`src/rtl/core_ctrl_pkg.sv`:
```
// Shared encodings for the multi-cycle MIPS-subset control path.
package core_ctrl_pkg;

    localparam int unsigned STATE_W = 3;
    localparam int unsigned ALU_W   = 4;
    localparam int unsigned BR_W    = 3;

    typedef enum logic [STATE_W-1:0] {
        IDLE   = 3'd0,
        FETCH  = 3'd1,
        DECODE = 3'd2,
        EXEC   = 3'd3,
        MEM    = 3'd4,
        WB     = 3'd5,
        ERR    = 3'd6
    } state_t;

    typedef enum logic [ALU_W-1:0] {
        ALU_ADD  = 4'd0,
        ALU_SUB  = 4'd1,
        ALU_ADDU = 4'd2,
        ALU_SUBU = 4'd3,
        ALU_AND  = 4'd4,
        ALU_OR   = 4'd5,
        ALU_SLL  = 4'd6,
        ALU_SRL  = 4'd7,
        ALU_SLT  = 4'd8
    } alu_ctrl_t;

    typedef enum logic [BR_W-1:0] {
        BR_EQ  = 3'd0,
        BR_NE  = 3'd1,
        BR_GT  = 3'd2,
        BR_GTE = 3'd3,
        BR_LT  = 3'd4,
        BR_LTE = 3'd5
    } br_cond_t;

    typedef enum logic [1:0] {
        PC_SEQ    = 2'd0,
        PC_BRANCH = 2'd1,
        PC_JUMP   = 2'd2,
        PC_REG    = 2'd3
    } pc_src_t;

    typedef enum logic [1:0] {
        DST_RT = 2'd0,
        DST_RD = 2'd1,
        DST_RA = 2'd2
    } reg_dst_t;

    typedef enum logic [1:0] {
        WB_ALU = 2'd0,
        WB_MEM = 2'd1,
        WB_PC4 = 2'd2
    } wb_sel_t;

    typedef enum logic [3:0] {
        CLS_RALU    = 4'd0,
        CLS_IALU    = 4'd1,
        CLS_LOAD    = 4'd2,
        CLS_STORE   = 4'd3,
        CLS_BRANCH  = 4'd4,
        CLS_J       = 4'd5,
        CLS_JAL     = 4'd6,
        CLS_JR      = 4'd7,
        CLS_ILLEGAL = 4'd8
    } instr_class_t;

    // Decoder result bundle handed from ctrl_opdecode to the FSM.
    typedef struct packed {
        instr_class_t cls;
        alu_ctrl_t    alu;
        br_cond_t     br;
        logic         illegal;
    } decode_t;

    // Primary opcodes
    localparam logic [5:0] OP_RTYPE = 6'd0;
    localparam logic [5:0] OP_J     = 6'd2;
    localparam logic [5:0] OP_JAL   = 6'd3;
    localparam logic [5:0] OP_BEQ   = 6'd4;
    localparam logic [5:0] OP_BNE   = 6'd5;
    localparam logic [5:0] OP_BGT   = 6'd7;
    localparam logic [5:0] OP_ADDI  = 6'd8;
    localparam logic [5:0] OP_ADDIU = 6'd9;
    localparam logic [5:0] OP_SLTI  = 6'd10;
    localparam logic [5:0] OP_ANDI  = 6'd12;
    localparam logic [5:0] OP_ORI   = 6'd13;
    localparam logic [5:0] OP_BLEQ  = 6'd21;
    localparam logic [5:0] OP_BGTE  = 6'd24;
    localparam logic [5:0] OP_BLE   = 6'd25;
    localparam logic [5:0] OP_LW    = 6'd35;
    localparam logic [5:0] OP_SW    = 6'd43;

    // R-type function codes
    localparam logic [5:0] FN_SLL  = 6'd0;
    localparam logic [5:0] FN_SRL  = 6'd2;
    localparam logic [5:0] FN_JR   = 6'd8;
    localparam logic [5:0] FN_ADD  = 6'd32;
    localparam logic [5:0] FN_ADDU = 6'd33;
    localparam logic [5:0] FN_SUB  = 6'd34;
    localparam logic [5:0] FN_SUBU = 6'd35;
    localparam logic [5:0] FN_AND  = 6'd36;
    localparam logic [5:0] FN_OR   = 6'd37;
    localparam logic [5:0] FN_SLT  = 6'd42;

endpackage

```
`src/rtl/ctrl_opdecode.sv`:
```
// Combinational opcode/func decoder: instruction class, ALU op, branch condition.
module ctrl_opdecode
    import core_ctrl_pkg::*;
(
    input  logic [5:0] opcode,
    input  logic [5:0] funct,
    output decode_t    dec
);

    instr_class_t cls;
    alu_ctrl_t    alu;
    br_cond_t     br;

    // Classify the instruction; anything not listed is illegal.
    always_comb begin
        cls = CLS_ILLEGAL;
        alu = ALU_ADD;
        br  = BR_EQ;
        case (opcode)
            OP_RTYPE: begin
                cls = CLS_RALU;
                case (funct)
                    FN_ADD:  alu = ALU_ADD;
                    FN_ADDU: alu = ALU_ADDU;
                    FN_SUB:  alu = ALU_SUB;
                    FN_SUBU: alu = ALU_SUBU;
                    FN_AND:  alu = ALU_AND;
                    FN_OR:   alu = ALU_OR;
                    FN_SLL:  alu = ALU_SLL;
                    FN_SRL:  alu = ALU_SRL;
                    FN_SLT:  alu = ALU_SLT;
                    FN_JR:   cls = CLS_JR;
                    default: cls = CLS_ILLEGAL;
                endcase
            end
            OP_J:     cls = CLS_J;
            OP_JAL:   cls = CLS_JAL;
            OP_ADDI:  begin cls = CLS_IALU; alu = ALU_ADD;  end
            OP_ADDIU: begin cls = CLS_IALU; alu = ALU_ADDU; end
            OP_ANDI:  begin cls = CLS_IALU; alu = ALU_AND;  end
            OP_ORI:   begin cls = CLS_IALU; alu = ALU_OR;   end
            OP_SLTI:  begin cls = CLS_IALU; alu = ALU_SLT;  end
            OP_LW:    begin cls = CLS_LOAD;  alu = ALU_ADD; end
            OP_SW:    begin cls = CLS_STORE; alu = ALU_ADD; end
            OP_BEQ:   begin cls = CLS_BRANCH; alu = ALU_SUB; br = BR_EQ;  end
            OP_BNE:   begin cls = CLS_BRANCH; alu = ALU_SUB; br = BR_NE;  end
            OP_BGT:   begin cls = CLS_BRANCH; alu = ALU_SUB; br = BR_GT;  end
            OP_BGTE:  begin cls = CLS_BRANCH; alu = ALU_SUB; br = BR_GTE; end
            OP_BLE:   begin cls = CLS_BRANCH; alu = ALU_SUB; br = BR_LT;  end
            OP_BLEQ:  begin cls = CLS_BRANCH; alu = ALU_SUB; br = BR_LTE; end
            default:  cls = CLS_ILLEGAL;
        endcase
    end

    // Pack the decode result.
    always_comb begin
        dec.cls     = cls;
        dec.alu     = alu;
        dec.br      = br;
        dec.illegal = (cls == CLS_ILLEGAL);
    end

endmodule

```
`src/rtl/multicycle_controller.sv`:
```
// Multi-cycle control FSM for the MIPS-subset core: sequences each instruction
// and drives all datapath strobes; memory waits are bounded by MEM_TIMEOUT.
module multicycle_controller
    import core_ctrl_pkg::*;
#(
    parameter int unsigned MEM_TIMEOUT = 15
) (
    input  logic        clk,
    input  logic        rst_n,
    input  logic        run,
    input  logic [31:0] instr,
    input  logic        mem_ready,
    input  logic        cond_true,
    output logic        pc_write,
    output logic [1:0]  pc_src,
    output logic        ir_write,
    output logic        mem_req,
    output logic        mem_we,
    output logic        iord,
    output logic        reg_write,
    output logic [1:0]  reg_dst,
    output logic [1:0]  wb_sel,
    output logic [3:0]  alu_ctrl,
    output logic        alu_src_b,
    output logic [2:0]  br_cond,
    output logic [2:0]  state,
    output logic        busy,
    output logic        retired,
    output logic        err
);

    localparam int unsigned CNT_W = $clog2(MEM_TIMEOUT + 1);

    state_t           state_q;
    state_t           state_d;
    logic             err_q;
    logic [CNT_W-1:0] cnt_q;
    logic             timeout_c;
    decode_t          dec;

    // Register-field bits are datapath-only.
    logic unused_instr;
    assign unused_instr = ^instr[25:6];

    ctrl_opdecode u_opdecode (
        .opcode (instr[31:26]),
        .funct  (instr[5:0]),
        .dec    (dec)
    );

    // Last permitted wait cycle with memory still not ready.
    assign timeout_c = (cnt_q == CNT_W'(MEM_TIMEOUT - 1)) && !mem_ready;

    // Next state and strobes from (state, IR decode, mem_ready, cond_true).
    always_comb begin
        state_d   = state_q;
        pc_write  = 1'b0;
        pc_src    = PC_SEQ;
        ir_write  = 1'b0;
        mem_req   = 1'b0;
        mem_we    = 1'b0;
        iord      = 1'b0;
        reg_write = 1'b0;
        reg_dst   = DST_RT;
        wb_sel    = WB_ALU;
        alu_ctrl  = ALU_ADD;
        alu_src_b = 1'b0;
        br_cond   = BR_EQ;
        retired   = 1'b0;

        case (state_q)
            IDLE: begin
                if (run) state_d = FETCH;
            end
            FETCH: begin
                if (mem_ready) begin
                    mem_req  = 1'b1;
                    ir_write = 1'b1;
                    pc_write = 1'b1;
                    pc_src   = PC_SEQ;
                    state_d  = DECODE;
                end else if (timeout_c) begin
                    state_d = ERR;
                end else begin
                    mem_req = 1'b1;
                end
            end
            DECODE: begin
                if (dec.illegal) begin
                    state_d = ERR;
                end else begin
                    case (dec.cls)
                        CLS_J: begin
                            pc_write = 1'b1;
                            pc_src   = PC_JUMP;
                            retired  = 1'b1;
                        end
                        CLS_JAL: begin
                            pc_write  = 1'b1;
                            pc_src    = PC_JUMP;
                            reg_write = 1'b1;
                            reg_dst   = DST_RA;
                            wb_sel    = WB_PC4;
                            retired   = 1'b1;
                        end
                        CLS_JR: begin
                            pc_write = 1'b1;
                            pc_src   = PC_REG;
                            retired  = 1'b1;
                        end
                        default: state_d = EXEC;
                    endcase
                end
            end
            EXEC: begin
                alu_ctrl = dec.alu;
                case (dec.cls)
                    CLS_RALU: begin
                        alu_src_b = 1'b0;
                        state_d   = WB;
                    end
                    CLS_IALU: begin
                        alu_src_b = 1'b1;
                        state_d   = WB;
                    end
                    CLS_LOAD, CLS_STORE: begin
                        alu_ctrl  = ALU_ADD;
                        alu_src_b = 1'b1;
                        state_d   = MEM;
                    end
                    CLS_BRANCH: begin
                        br_cond  = dec.br;
                        pc_write = cond_true;
                        pc_src   = PC_BRANCH;
                        retired  = 1'b1;
                    end
                    default: state_d = ERR;
                endcase
            end
            MEM: begin
                if (mem_ready) begin
                    mem_req = 1'b1;
                    iord    = 1'b1;
                    mem_we  = (dec.cls == CLS_STORE);
                    if (dec.cls == CLS_STORE) retired = 1'b1;
                    else                      state_d = WB;
                end else if (timeout_c) begin
                    state_d = ERR;
                end else begin
                    mem_req = 1'b1;
                    iord    = 1'b1;
                    mem_we  = (dec.cls == CLS_STORE);
                end
            end
            WB: begin
                reg_write = 1'b1;
                reg_dst   = (dec.cls == CLS_RALU) ? DST_RD : DST_RT;
                wb_sel    = (dec.cls == CLS_LOAD) ? WB_MEM : WB_ALU;
                retired   = 1'b1;
            end
            ERR: state_d = ERR;
            default: state_d = IDLE;
        endcase

        if (retired) state_d = run ? FETCH : IDLE;
    end

    // State, sticky error and memory-wait counter.
    always_ff @(posedge clk or negedge rst_n) begin
        if (!rst_n) begin
            state_q <= IDLE;
            err_q   <= 1'b0;
            cnt_q   <= '0;
        end else begin
            state_q <= state_d;
            err_q   <= err_q | (state_d == ERR);
            if (state_d != state_q)
                cnt_q <= '0;
            else if (((state_q == FETCH) || (state_q == MEM)) && !mem_ready)
                cnt_q <= cnt_q + CNT_W'(1);
        end
    end

    assign state = state_q;
    assign busy  = (state_q != IDLE) && (state_q != ERR);
    assign err   = err_q;

endmodule

```
`config.mk`:
```
export PLATFORM = ihp-sg13g2
export DESIGN_NAME = multicycle_controller
export DESIGN_NICKNAME = d
export VERILOG_FILES = /design/src/rtl/core_ctrl_pkg.sv /design/src/rtl/ctrl_opdecode.sv /design/src/rtl/multicycle_controller.sv
export SDC_FILE = /design/constraint.sdc
export NUM_CORES = 1
export LEC_CHECK = 0
export ABC_AREA = 1
export BUFFER_PORTS_ARGS = -buffer_cell sg13g2_buf_4
export CAP_MARGIN = 20
export CELL_PAD_IN_SITES_DETAIL_PLACEMENT = 1
export CELL_PAD_IN_SITES_GLOBAL_PLACEMENT = 1
export CORE_UTILIZATION = 36
export CTS_BUF_LIST = sg13g2_buf_2 sg13g2_buf_4 sg13g2_buf_8
export CTS_CLUSTER_SIZE = 8
export DETAILED_ROUTE_END_ITERATION = 10
export PLACE_DENSITY_LB_ADDON = 0.2
export SLEW_MARGIN = 0
export SYNTH_ARGS = -nofsm -noshare
export SYNTH_HDL_FRONTEND = slang
export SYNTH_SLANG_ARGS = --single-unit
export TNS_END_PERCENT = 1
```
`constraint.sdc`:
```
create_clock -name clk -period 1.95 [get_ports clk]
set_clock_uncertainty 0.1 [all_clocks]
set_input_delay 0.0975 -clock clk [delete_from_list [all_inputs] [get_ports clk]]
set_output_delay 0.0975 -clock clk [all_outputs]
set_load 0.01 [all_outputs]
```
==> impl_metrics.toml <==
[cells_and_area]
diodes = 0
stdcell_area_mm2 = 0.00258
synthToLayoutAreaGrowth_pct = 33.8
final_common_cell = "buf_4"
final_cell_mix = "45 x buf_4, 32 x inv_1, 30 x nor2_1, 27 x nand2_1, 13 x nand2_2"
regArea_um2 = 392
fill_cells = 427
drive_above_1_share_pct = 32.1
multi_input_area_mm2 = 0.00136
layout.nets = 273

[timing]
final-setup-viol-count = 0
relSlewSlack_pct = 89.1
drv_fanout = 0
worstMarginPinSlew_ns = 0.273
grt_setup_unrepaired = "no"
period_needed_ns = 1.66
slew_viol_final = 0
finalSetupTns_ns = 0
fmax_mhz = 604
worst_hold_slack_ns = 0.0538
timing.final.crit_share_pct = 85.0
hold_viol_final = 0
fin_ws_ns = 0.293

[cts]
cts_setup_buffers = 0
clkTransAtPathRegs_ns = 0.04
clock_path_buffers = 2
root_buffer = "buf_4"
cts_tree = "done"
clkLatencyLatePin_ns = 0.16
hold_buffers = 0
htreeDepth = 1
post_cts_resized = 0
clock_sinks = 8
numCtsBuffers = 3

[run_status]
status = "finished, final reports clean"

[power]
switching_share_pct = 38.6
p_int_mw = 0.605
sequentialPowerShare_pct = 33.7
p_comb_share_pct = 57.0
power_switching_mw = 0.381
power_mw = 0.986
p_per_area_mw_per_mm2 = 382
ir_drop_mv = 5.35
leakage_nw = 154
clkPwrFrac_pct = 9.4

[detailed_routing]
wl_metal3_um = 2080
avgViaCountPerCell = 5.43
drt_iter0_drc = 62
wl_metal4_um = 23
wl_per_cell_um = 21.7
metal2_length_um = 2960
drt_wl_total_um = 5070
vias = 1270
drc = 0
dr.pass1.iters = 4
detail-route-antenna-nets = 0

[setup_path]
setup.worst_path.start = "state[2]"
path_buf_inv = 2
path_class = "flop to flop"
slowest_delay_ns = 0.25
crit_path_top_delay_cell = "dfrbpq_1"
crit_top_cell = "nand2_1"
cp_cell_sequence = "inv_1 -> nor3_1 -> inv_1 -> nor3_1 -> nand3b_1 -> nor2_2 -> nand2_1 -> nand2_1 -> nand2_1 -> nor2b_2 -> nand2_2 -> nor2b_2"
arrival_ns = 1.60
cp.depth = 12
required_ns = 1.89
crit_family = "simple AND/OR/NAND/NOR gates"
critPathCapture = "cnt_q[3]"
cp-end-kind = "flop"
r2r_slack_ns = 0.29
worstReg2RegStart = "state[2]"
reg2reg_depth = 12
critPathMaxFanout = 7
cp-start-kind = "flop"
timing.rr.end = "cnt_q[3]"

[die]
die_area_mm2 = 0.0117
die_h_um = 108
taps = 0
io_pins = 63
start_util_pct = 36.8
rows = 19
die_w_um = 108
coreArea_mm2 = 0.00524

[yosys]
syn_area_per_cell_um2 = 10.2
synth_warnings = 1
syn_area_mm2 = 0.00193
ys_seq_elements = 8
synth_area_leaders = "dfrbpq_1 20%, nor2_1 11%, nand2_1 10%, inv_1 9.0%, nand2_2 7.3%"
ys_types = 25
syn_inst = 189
syn-num-nets = 226
ys_seq_area_share_pct = 20.3
yosysTopAreaCell = "dfrbpq_1"
netlist.area_leader.share_pct = 20.3

[grt]
grt_max_degree = 9
track_usage_pct = 6.10
antenna_found_initial = 0
grt_pass1_vias = 1390
gr-total-overflow = 0
grt_pass1_wl_um = 8420

[place]
hpwl_um = 4510
postPlaceCellArea_mm2 = 0.00254
place.gp.congestion = 0.478
post-place-ws_ns = 0.289
port_buffers = 42

[hold_path]
hp-class = "primary input to async pin"

[job]
max-cap-violations = 0
-- synthesized netlist by cell type --
library cell,instances
dfrbpq_1,8
a21o_1,1
nor2b_2,6
inv_1,32
nand2_2,13
nand3b_1,2
and2_1,2
a21oi_1,10
nand2_1,27
nand4_1,2
nor2b_1,3
nor3_2,2
nor4_1,2
nand2b_1,4
nand3_1,12
nand2b_2,1
a21oi_2,1
buf_1,1
xor2_1,1
o21ai_1,6
nor2_2,7
nor2_1,30
xnor2_1,1
a22oi_1,3
nor3_1,12
-- state kept, by name (all words and copies together) (netlist names) --
name	flops
cnt_q	4
state	3
err	1
-- per-layer routing --
layer	vias to the layer above	part of all wire (%)	global-route usage [%]
Metal4	2	0.45	0
Metal3	6	41	8.87
Metal1	695	-	-
Metal5	-	0	0
Metal2	567	58	16.6
-- cell type report --
type                    count  share of cell area [%]
clock buffers               3                    1.69
inverters                  32                    6.74
multi-input cells         148                    52.5
flip-flops and latches      8                    15.2
repair buffers             43                    23.9
-- cells by family after synthesis --
logic type,synth area share [%]
AND/OR/NAND/NOR,58.2
buffers and inverters,9.40
AO/OA/AOI/OAI,10.6
flip-flops,20.3
XOR/XNOR,1.50
-- worst min path at each step --
stage,endpoint,cells past startpoint,slack [ns]
6_report,cnt_q[3],1,0.05
4_1_cts,cnt_q[3],1,0.05
3_5_place_dp,err,1,0.18
3_3_place_gp,err,1,0.18
2_1_floorplan,cnt_q[0],0,0.09
5_1_grt,cnt_q[3],1,0.05
-- power by group through the flow --
stage                     Sequential (mW)  Clock [mW]  Combinational (mW)
final                               0.332      0.0924               0.562
after global routing                0.339       0.102               0.627
after CTS                           0.332      0.0945               0.571
after detailed placement            0.335           0               0.566
after global placement              0.333           0               0.553
after floorplan                     0.335           0               0.321
-- through the flow --
stage / instances / util (%)
floorplan: 189 / -
global placement: 231 / 48.5
detailed placement: 231 / 48.5
CTS: 234 / 49.3
global route: 234 / 49.3
finish: 234 / 49.3
(Power assumes the default switching activity.)
